## src/rtl/operand_readout.sv

```systemverilog
// Snapshots the four operand registers and the block result, then streams them out one nibble
// per word over a four-phase valid/ack handshake with an asynchronous host.
module operand_readout #(
    parameter int unsigned SYNC_STAGES = 2,
    parameter int unsigned TIMEOUT     = 1000,
    parameter int unsigned TO_W        = 16
) (
    input  logic       clk,
    input  logic       rst,
    input  logic       start,
    input  logic [3:0] in1,
    input  logic [3:0] in2,
    input  logic [3:0] in3,
    input  logic [3:0] in4,
    input  logic [3:0] result,
    input  logic       ack,
    output logic [3:0] dout,
    output logic [2:0] tag,
    output logic       valid,
    output logic       busy,
    output logic       done,
    output logic       err
);

    typedef enum logic [1:0] {StIdle, StSend, StRelease, StFinish} state_e;

    localparam logic [TO_W-1:0] ToLast = (TIMEOUT == 0) ? '0 : TO_W'(TIMEOUT - 1);

    state_e                 state_q, state_d;
    logic [SYNC_STAGES-1:0] sync_q;
    logic [3:0]             shadow_q [5];
    logic [2:0]             idx_q, idx_d;
    logic [TO_W-1:0]        cnt_q, cnt_d;
    logic                   err_q, err_d;
    logic                   capture;
    logic                   ack_s;
    logic                   to_hit;

    assign ack_s  = sync_q[SYNC_STAGES-1];
    assign to_hit = (TIMEOUT != 0) && (cnt_q == ToLast);

    always_ff @(posedge clk or posedge rst) begin
        if (rst) begin
            sync_q <= '0;
        end else begin
            sync_q <= {sync_q[SYNC_STAGES-2:0], ack};
        end
    end

    always_comb begin
        state_d = state_q;
        idx_d   = idx_q;
        cnt_d   = cnt_q;
        err_d   = err_q;
        capture = 1'b0;
        case (state_q)
            StIdle: begin
                if (start) begin
                    capture = 1'b1;
                    idx_d   = 3'd0;
                    cnt_d   = '0;
                    err_d   = 1'b0;
                    state_d = StSend;
                end
            end
            StSend: begin
                if (ack_s) begin
                    cnt_d   = '0;
                    state_d = StRelease;
                end else if (to_hit) begin
                    err_d   = 1'b1;
                    state_d = StIdle;
                end else begin
                    cnt_d = cnt_q + TO_W'(1);
                end
            end
            StRelease: begin
                if (!ack_s) begin
                    cnt_d = '0;
                    if (idx_q == 3'd4) begin
                        state_d = StFinish;
                    end else begin
                        idx_d   = idx_q + 3'd1;
                        state_d = StSend;
                    end
                end else if (to_hit) begin
                    err_d   = 1'b1;
                    state_d = StIdle;
                end else begin
                    cnt_d = cnt_q + TO_W'(1);
                end
            end
            StFinish: state_d = StIdle;
            default:  state_d = StIdle;
        endcase
    end

    always_ff @(posedge clk or posedge rst) begin
        if (rst) begin
            state_q <= StIdle;
            idx_q   <= 3'd0;
            cnt_q   <= '0;
            err_q   <= 1'b0;
        end else begin
            state_q <= state_d;
            idx_q   <= idx_d;
            cnt_q   <= cnt_d;
            err_q   <= err_d;
        end
    end

    // Shadow copy keeps the frame immune to operand changes after the start edge.
    always_ff @(posedge clk or posedge rst) begin
        if (rst) begin
            for (int i = 0; i < 5; i++) shadow_q[i] <= 4'd0;
        end else if (capture) begin
            shadow_q[0] <= in1;
            shadow_q[1] <= in2;
            shadow_q[2] <= in3;
            shadow_q[3] <= in4;
            shadow_q[4] <= result;
        end
    end

    always_comb begin
        case (idx_q)
            3'd0:    dout = shadow_q[0];
            3'd1:    dout = shadow_q[1];
            3'd2:    dout = shadow_q[2];
            3'd3:    dout = shadow_q[3];
            default: dout = shadow_q[4];
        endcase
    end

    assign tag   = idx_q;
    assign valid = (state_q == StSend);
    assign busy  = (state_q != StIdle);
    assign done  = (state_q == StFinish);
    assign err   = err_q;

endmodule

```

## config.mk

```make
export PLATFORM = ihp-sg13g2
export DESIGN_NAME = operand_readout
export DESIGN_NICKNAME = d
export VERILOG_FILES = /design/src/rtl/operand_readout.sv
export SDC_FILE = /design/constraint.sdc
export NUM_CORES = 1
export LEC_CHECK = 0
export BUFFER_PORTS_ARGS = -buffer_cell sg13g2_buf_2
export CAP_MARGIN = 40
export CORE_MARGIN = 25
export CORE_UTILIZATION = 61
export DETAILED_ROUTE_END_ITERATION = 12
export GPL_ROUTABILITY_DRIVEN = 1
export GPL_TIMING_DRIVEN = 1
export PLACE_DENSITY = 0.86
export SKIP_CTS_REPAIR_TIMING = 1
export SLEW_MARGIN = 0
export SYNTH_ARGS = -nofsm -noshare
export SYNTH_HDL_FRONTEND = slang
export SYNTH_SLANG_ARGS = --single-unit
```

## constraint.sdc

```tcl
create_clock -name clk -period 2.6 [get_ports clk]
set_clock_uncertainty 0.1 [all_clocks]
set_input_delay 0.52 -clock clk [delete_from_list [all_inputs] [get_ports clk]]
set_output_delay 0.52 -clock clk [all_outputs]
set_load 0.1 [all_outputs]
```

==> impl_metrics.csv, run 1 <==
group,metric,value,unit
timing,fmaxAchievable,508,MHz
synthesis,synthCells,200,
timing,setup_violations,0,
worst_setup_path,endpoint_kind,"primary output",
cells_and_area,area_delta_synth_final,10.2,%
synthesis,ys_ff_latch,44,
power_and_ir_drop,seqPwrFrac,52.0,%
worst_setup_path,reg2reg_slack,1180,ps
detailed_routing,wl_metal4,162,um
synthesis,synth_nets,224,
worst_setup_path,r2r_cells,5,
global_routing,grt_usage,5.61,%
clock_network,clk_pin_slew,40,ps
worst_setup_path,r2r-end,"shadow_q[9]",
timing,period_minus_slack,1970,ps
clock_network,clock_tree.root_cell,"buf_4",
global_routing,grt_overflow,0,
synthesis,synth_warnings,1,
synthesis,synth_comb_area_leader,"simple AND/OR/NAND/NOR gates",
timing,finalCritPeriodShare,75.7,%
power_and_ir_drop,comb_power_share,36.7,%
floorplanning,initial_core_util,63.6,%
timing,setup_ws,631,ps
detailed_routing,avgViaCountPerCell,6.42,
synthesis,synth.distinct_cells,34,
synthesis,synth_xor_area_share,1.06,%
cells_and_area,drive_gt1_share,21.1,%
floorplanning,dieHeight,132,um
detailed_routing,dr_wl_metal3,2880,um
hold_path,min_delay_path_depth,0,
synthesis,seq_area_frac_synth,52.4,%
detailed_routing,drc,0,
synthesis,synth-simple-area-share,18.8,%
place,dp_worst_setup_slack,902,ps
worst_setup_path,setup.worst_path.start_class,"flip-flop",
hold_path,worst_hold_path.endpoint,"sync_q[1]",
floorplanning,placementRows,21,
global_routing,antenna_found_initial,0,
floorplanning,core,6480,um2
global_routing,grt_max_degree,9,
timing,rsz0062_at_grt,"no",
clock_network,cts_tree,"done",
synthesis,synth_compound_area_share,7.18,%
power_and_ir_drop,power.share.clock,11.3,%
power_and_ir_drop,p_int,1.66,mW
power_and_ir_drop,power.density,542,nW/um2
cells_and_area,layout.nets,273,
floorplanning,dieArea,17500,um2
worst_setup_path,r2r_start,"state_q[1]",
worst_setup_path,cp_max_fo,7,
timing,tightestPinTransition,290,ps
floorplanning,tap-cell-count,0,
detailed_routing,final_antenna_net_count,0,
clock_network,clock_path_buffers,2,
worst_setup_path,required,1980,ps
place,gp_congestion,0.495,
synthesis,syn_area_per_cell,20.6,um2
worst_setup_path,criticalPathCategory,"reg2out",
global_routing,grt_pass1_wl,10900,um
power_and_ir_drop,switchingPower,0.798,mW
place,dp_hpwl,5230,um
clock_network,cts_inserted_buffers,9,
floorplanning,io_pins,35,
detailed_routing,drt-initial-drc-count,87,
cells_and_area,diodes,0,
place,io_buffers,34,
hold_path,min_from,"sync_q[0]",
clock_network,cts.htree.levels,3,
timing,drv_fanout,0,
power_and_ir_drop,max-vdd-ir-drop,5.87,mV
detailed_routing,drt-metal2-wl,3750,um
synthesis,muxShareOfSynthArea,16.5,%
worst_setup_path,arrival,1350,ps
clock_network,clk_latency,220,ps
floorplanning,die_w,132,um
power_and_ir_drop,switching_share,32.5,%
detailed_routing,vias,1612,
detailed_routing,wl_per_cell,27.0,um
detailed_routing,dr.pass1.iters,4,
run_status,status,"finished, final reports clean",
timing,relSlewSlack,88.4,%
timing,slew_violations,0,
clock_network,clkSinkCount,44,
synthesis,netlist_area,4120,um2
power_and_ir_drop,p_leak,150,nW
job,cap_violations,0,
global_routing,grt_pass1_vias,1692,
timing,hold_violations,0,
synthesis,synth_ff_type,"dfrbpq_1",
timing,setup_tns,0,ps
detailed_routing,totalWireLength,6790,um
hold_path,hp-class,"reg2reg",
[worst max path at each step]
stage | startpoint | endpoint | slack [ps]
detailed placement | tag[0] | dout[0] | 900
CTS | tag[0] | dout[1] | 630
global placement | tag[0] | dout[0] | 920
global route | tag[0] | dout[1] | 550
finish | tag[0] | dout[1] | 630
floorplan | tag[0] | dout[0] | 590
[cells by family (layout without fill, tap and decap cells)]
family | after synthesis | in the layout
xor+xnor | 3 | 3
flops | 44 | 44
buf+inv | 15 | 66
mux | 33 | 33
compound gates | 29 | 29
simple gates | 76 | 76
[cells in the mapped netlist, types with 5 or more instances]
cell | count | area, um2
a21oi_1 | 12 | 109
mux2_1 | 29 | 526
nand2_1 | 5 | 36.3
nand4_1 | 7 | 76.2
nand3_1 | 6 | 54.4
inv_1 | 6 | 32.7
nor3_1 | 5 | 45.4
nand2b_1 | 8 | 72.6
a21o_1 | 7 | 88.9
nor2_1 | 13 | 94.3
and4_1 | 8 | 116
o21ai_1 | 8 | 72.6
dfrbpq_1 | 44 | 2160
and2_1 | 7 | 63.5
[power by group through the flow]
stage,combinational [mW],sequential (mW),clock [mW]
finish,0.902,1.28,0.277
global route,0.960,1.30,0.308
CTS,0.904,1.28,0.282
detailed placement,0.897,1.29,0
global placement,0.883,1.28,0
floorplan,0.720,1.29,0
[critical path: stages, from the launching register on]
cell and delay (ps):
dfrbpq_1 300, buf_1 220, mux4_1 290, mux2_1 120, buf_2 190
[per-stage QoR]
stage | instance area, um2 | power (mW) | util [%] | cells | hold slack [ps]
floorplan | 4120 | 2.01 | - | 200 | 83.6
global placement | 4390 | 2.17 | 67.7 | 238 | 84.9
detailed placement | 4390 | 2.19 | 67.7 | 238 | 88.6
CTS | 4540 | 2.47 | 70.1 | 251 | 101
global route | 4540 | 2.57 | 70.1 | 251 | 104
finish | 4540 | 2.46 | 70.1 | 251 | 98.6
[layout make-up]
cell class / instances / area [um2]
clock buffer: 9 / 131
clock inverter: 4 / 21.8
fill: 288 / 1940
inverter: 6 / 32.7
multi-input combinational: 141 / 1790
sequential: 44 / 2160
timing repair buffer: 47 / 405
[routing by layer]
layer   share of wire (%)  global-route usage, %  vias to the layer above
Metal5                  0                      0                        -
Metal4                2.4                  0.105                        0
Metal3                 42                   9.01                       32
Metal2                 55                   13.9                      711
Metal1                  -                      -                      869
[registers in the layout, summed over array words and instances, names as in the netlist]
| signal | count |
|---|---|
| cnt_q | 16 |
| err | 1 |
| shadow_q | 20 |
| state_q | 2 |
| sync_q | 2 |
| tag | 3 |
[cells in the final DEF (no fill, tap or decap), types with 4 or more instances in the layout]
| master | count |
|---|---|
| buf_1 | 12 |
| a21o_1 | 7 |
| nor2_1 | 13 |
| nand2_1 | 5 |
| nand3_1 | 6 |
| a21oi_1 | 12 |
| buf_4 | 9 |
| nand2b_1 | 8 |
| and4_1 | 8 |
| mux2_1 | 29 |
| buf_2 | 35 |
| o21ai_1 | 8 |
| and2_1 | 7 |
| mux4_1 | 4 |
| nor3_1 | 5 |
| inv_1 | 10 |
| dfrbpq_1 | 44 |
| nand4_1 | 7 |
Note: power is estimated with default switching activity, not from simulation.
==> inputs of run 2 (changes only) <==
--- a/config.mk
+++ b/config.mk
@@ -8,11 +8,11 @@
 export BUFFER_PORTS_ARGS = -buffer_cell sg13g2_buf_2
 export CAP_MARGIN = 40
 export CORE_MARGIN = 25
-export CORE_UTILIZATION = 61
+export CORE_UTILIZATION = 51
 export DETAILED_ROUTE_END_ITERATION = 12
 export GPL_ROUTABILITY_DRIVEN = 1
 export GPL_TIMING_DRIVEN = 1
-export PLACE_DENSITY = 0.86
+export PLACE_DENSITY = 0.77
 export SKIP_CTS_REPAIR_TIMING = 1
 export SLEW_MARGIN = 0
 export SYNTH_ARGS = -nofsm -noshare
==> constraint.sdc (replaced) <==
create_clock -name clk -period 1.6 [get_ports clk]
set_clock_uncertainty 0.1 [all_clocks]
set_input_delay 0.32 -clock clk [delete_from_list [all_inputs] [get_ports clk]]
set_output_delay 0.32 -clock clk [all_outputs]
set_load 0.1 [all_outputs]
==> run 2 against run 1 <==
Compared with the run above:
- core utilization fell by 11 points
- setup slack worse by 530 ps
- register-to-register slack got worse by 910 ps
- combinational power increased by 60%
- hold slack got worse by 19 ps
- critical path type unchanged
- critical endpoint unchanged
==> impl_metrics.csv, run 2 (synthesis gave the netlist of run 1 again) <==
group,metric,value,unit
global_routing,grt_pass1_wl,11200,um
detailed_routing,dr_wl_metal3,3080,um
detailed_routing,final_antenna_net_count,0,
place,dp_hpwl,5220,um
worst_setup_path,required,1180,ps
global_routing,grt_pass1_vias,1719,
detailed_routing,drc,0,
place,place_area,4410,um2
detailed_routing,vias,1621,
global_routing,grt_usage,5.15,%
cells_and_area,final_core_util,58.8,%
clock_network,cts_inserted_buffers,9,
worst_setup_path,arrival,1080,ps
run_status,status,"finished, final reports clean",
timing,fmaxAchievable,666,MHz
floorplanning,placementRows,23,
timing,drv_fanout,0,
floorplanning,core,7760,um2
timing,setup_tns,0,ps
worst_setup_path,criticalPathCategory,"reg2out",
clock_network,clkSinkCount,44,
timing,finalCritPeriodShare,93.9,%
worst_setup_path,endpoint_kind,"primary output",
cells_and_area,drive_gt1_share,24.1,%
cells_and_area,n_fill_cell,392,
global_routing,antenna_found_initial,0,
clock_network,clock_tree.root_cell,"buf_4",
cells_and_area,stdcell_count,253,
worst_setup_path,cp_max_fo,6,
cells_and_area,layout_common_cells,"42 x dfrbpq_1, 38 x buf_2, 26 x mux2_1, 13 x nor2_1, 12 x a21oi_1",
timing,tightestPinTransition,290,ps
detailed_routing,wl_metal4,153,um
global_routing,grt_max_degree,9,
detailed_routing,drt-metal2-wl,3630,um
detailed_routing,totalWireLength,6870,um
timing,period_minus_slack,1500,ps
worst_setup_path,setup.worst_path.start_class,"flip-flop",
detailed_routing,drt-initial-drc-count,100,
cells_and_area,largest-register,"shadow_q",
clock_network,cts.htree.levels,3,
place,gp_congestion,0.493,
floorplanning,die_w,140,um
detailed_routing,avgViaCountPerCell,6.41,
power_and_ir_drop,p_leak,228,nW
place,io_buffers,34,
cells_and_area,fin_area,4570,um2
timing,hold_violations,0,
cells_and_area,diodes,0,
cells_and_area,final_common_cell,"dfrbpq_1",
cells_and_area,largest_reg_flops,20,
power_and_ir_drop,power.density,871,nW/um2
floorplanning,dieArea,19600,um2
timing,rsz0062_at_grt,"no",
clock_network,clock_path_buffers,2,
job,cap_violations,0,
floorplanning,io_pins,35,
cells_and_area,layout.nets,275,
floorplanning,initial_core_util,53.0,%
timing,setup_violations,0,
floorplanning,dieHeight,140,um
detailed_routing,dr.pass1.iters,4,
clock_network,cts_tree,"done",
clock_network,clk_pin_slew,40,ps
place,dpl.cell_count,240,
floorplanning,tap-cell-count,0,
detailed_routing,wl_per_cell,27.1,um
timing,slew_violations,0,
global_routing,grt_overflow,0,
hold_path,hp-class,"in2reg",
cells_and_area,area_delta_synth_final,10.9,%
power_and_ir_drop,max-vdd-ir-drop,7.26,mV
clock_network,clk_latency,230,ps
timing,relSlewSlack,88.4,%
==> run 2: cell types whose count changed in the layout (fill, tap and decap cells not counted), sizes merged <==
cell | previous run | this run
buf | 56 | 58
==> run 2: path summary, 6_finish.rpt <==
check	endpoint	slack, ps	startpoint	cells past startpoint
setup / recovery	dout[1]	100	tag[0]	3
hold / removal	sync_q[0]	80	ack	1
setup reg to reg	shadow_q[15]	270	state_q[0]	5
hold reg to reg	sync_q[1]	100	sync_q[0]	0
max in group asynchronous	shadow_q[1]	730	rst	4
min in group asynchronous	shadow_q[10]	300	rst	2
==> run 2: worst max-delay path, cell delays in order, from the launching register on <==
cell,delay [ps]
dfrbpq_2,270
mux4_1,250
mux2_2,140
buf_2,200
==> run 2: final cells by class <==
type	count	area (um2)	share of cell area, %
Clock buffer	9	131	2.86
Inverter	6	32.7	0.715
Clock inverter	4	21.8	0.477
Sequential cell	44	2160	47.3
Timing Repair Buffer	49	425	9.30
Multi-Input combinational cell	141	1800	39.4
==> run 2: layer usage <==
layer	vias to the layer above	global-route usage (%)	part of all wire (%)
Metal3	23	8.04	45
Metal5	-	0	0
Metal4	0	0.213	2.2
Metal2	725	12.9	53
Metal1	873	-	-
==> run 2: through the flow <==
stage	power (mW)	hold slack (ps)	worst slack, ps
after floorplan	3.29	83.6	40.8
after detailed placement	3.56	84.2	271
after CTS	4.01	70.1	73.9
after global routing	4.17	54.3	24.3
after global placement	3.54	84.1	328
final	3.98	79.8	97.8
==> run 2: report_power, final <==
part / internal, mW / switching [mW] / total [mW]
combinational: 0.568 / 0.871 / 1.44
clock: 0.214 / 0.234 / 0.448
sequential: 1.93 / 0.159 / 2.09
==> inputs of run 3 (changes only) <==
--- a/config.mk
+++ b/config.mk
@@ -12,7 +12,7 @@
 export DETAILED_ROUTE_END_ITERATION = 12
 export GPL_ROUTABILITY_DRIVEN = 1
 export GPL_TIMING_DRIVEN = 1
-export PLACE_DENSITY = 0.77
+export PLACE_DENSITY_LB_ADDON = 0.3
 export SKIP_CTS_REPAIR_TIMING = 1
 export SLEW_MARGIN = 0
 export SYNTH_ARGS = -nofsm -noshare
==> run 3 against run 2 <==
Compared with the run above:
- sequential power about the same
- hold slack worse by 3.2 ps
- core utilization is 0.75 points higher
- critical endpoint unchanged
- highest routed layer unchanged
==> impl_metrics.csv, run 3 (synthesis gave the netlist of run 1 again) <==
group,metric,value,unit
run_status,status,"finished, final reports clean",
floorplanning,io_pins,35,
detailed_routing,vias,1573,
global_routing,grt_usage,4.93,%
floorplanning,initial_core_util,53.0,%
worst_setup_path,required,1180,ps
place,dpl.cell_count,239,
global_routing,grt_pass1_vias,1682,
cells_and_area,largest-register,"shadow_q",
worst_setup_path,setup.worst_path.start_class,"flip-flop",
timing,fmaxAchievable,667,MHz
cells_and_area,stdcell_count,255,
worst_setup_path,path_cells,"mux4_1, mux2_2, buf_2",
cells_and_area,final_common_cell,"dfrbpq_1",
cells_and_area,final_core_util,59.6,%
global_routing,grt_overflow,0,
detailed_routing,totalWireLength,6650,um
place,place_area,4450,um2
power_and_ir_drop,power.density,884,nW/um2
detailed_routing,wl_per_cell,26.1,um
timing,setup_violations,0,
timing,rsz0062_at_grt,"no",
global_routing,grt_pass1_wl,10600,um
clock_network,clock_path_buffers,2,
detailed_routing,drt-initial-drc-count,84,
worst_setup_path,cp_num_buf_inv,1,
clock_network,clk_latency,230,ps
floorplanning,dieArea,19600,um2
timing,hold_violations,0,
worst_setup_path,slowest_stage,"dfrbpq_2",
floorplanning,die_w,140,um
place,io_buffers,34,
worst_setup_path,max_stage_delay,270,ps
worst_setup_path,criticalPathCategory,"reg2out",
clock_network,cts_inserted_buffers,9,
job,cap_violations,0,
detailed_routing,dr.pass1.iters,4,
cells_and_area,drive_gt1_share,24.3,%
floorplanning,placementRows,23,
cells_and_area,largest_reg_flops,20,
timing,setup_tns,0,ps
floorplanning,tap-cell-count,0,
cells_and_area,regArea,2160,um2
detailed_routing,final_antenna_net_count,0,
place,gp_congestion,0.506,
cells_and_area,multi_input_area,1800,um2
timing,relSlewSlack,87.7,%
worst_setup_path,cp_max_fo,6,
worst_setup_path,endpoint_kind,"primary output",
global_routing,grt_max_degree,9,
cells_and_area,diodes,0,
place,dp_hpwl,5190,um
clock_network,clkSinkCount,44,
worst_setup_path,arrival,1080,ps
timing,tightestPinTransition,308,ps
detailed_routing,avgViaCountPerCell,6.17,
cells_and_area,n_fill_cell,408,
timing,period_minus_slack,1500,ps
cells_and_area,area_delta_synth_final,12.3,%
timing,drv_fanout,0,
timing,finalCritPeriodShare,93.7,%
global_routing,antenna_found_initial,0,
timing,slew_violations,0,
cells_and_area,fin_area,4620,um2
power_and_ir_drop,max-vdd-ir-drop,8.09,mV
floorplanning,dieHeight,140,um
clock_network,clk_pin_slew,40,ps
detailed_routing,drc,0,
worst_setup_path,cp_top_family,"multiplexers",
cells_and_area,layout_common_cells,"42 x dfrbpq_1, 37 x buf_2, 26 x mux2_1, 13 x nor2_1",
timing,setup_ws,100,ps
cells_and_area,layout.nets,274,
clock_network,cts_tree,"done",
place,dp_worst_setup_slack,324,ps
hold_path,hp-class,"in2reg",
power_and_ir_drop,p_leak,221,nW
floorplanning,core,7760,um2
clock_network,clock_tree.root_cell,"buf_4",
clock_network,cts.htree.levels,3,
## run 3: cell types whose count changed in the layout (fill, tap and decap cells not counted), sizes merged
cell	before	now
buf	58	60
## run 3: area by class of cell
class	instances	share of cell area, %
inverters	6	0.706
multi-input cells	141	38.9
clock inverters	4	0.471
repair buffers	48	9.96
flip-flops and latches	44	46.7
clock buffers	12	3.30
## run 3: metal layers
metal	global-route usage, %	up-vias	wire, um
Metal2	13.0	673	3760
Metal1	-	872	-
Metal3	7.43	28	2780
Metal5	0	-	0
Metal4	0	0	114
## run 3: worst paths after layout
kind | start | end | slack (ps) | cells past startpoint
setup / recovery | tag[0] | dout[1] | 100 | 3
hold / removal | ack | sync_q[0] | 80 | 1
setup reg to reg | state_q[1] | cnt_q[10] | 400 | 5
hold reg to reg | sync_q[0] | sync_q[1] | 100 | 0
max in group asynchronous | rst | shadow_q[4] | 760 | 4
min in group asynchronous | rst | sync_q[0] | 290 | 2
## run 3: stage by stage
step           hold WS [ps]  total power, mW
6_report               76.6             4.09
5_1_grt                43.1             4.28
4_1_cts                63.7             4.12
3_5_place_dp           87.4             3.64
3_3_place_gp           84.8             3.62
2_1_floorplan          83.6             3.29
## run 3: power breakdown
group	total [mW]	internal [mW]	switching, mW
combinational	1.53	0.641	0.884
sequential	2.09	1.93	0.154
clock	0.476	0.235	0.241
total	4.09	2.81	1.28
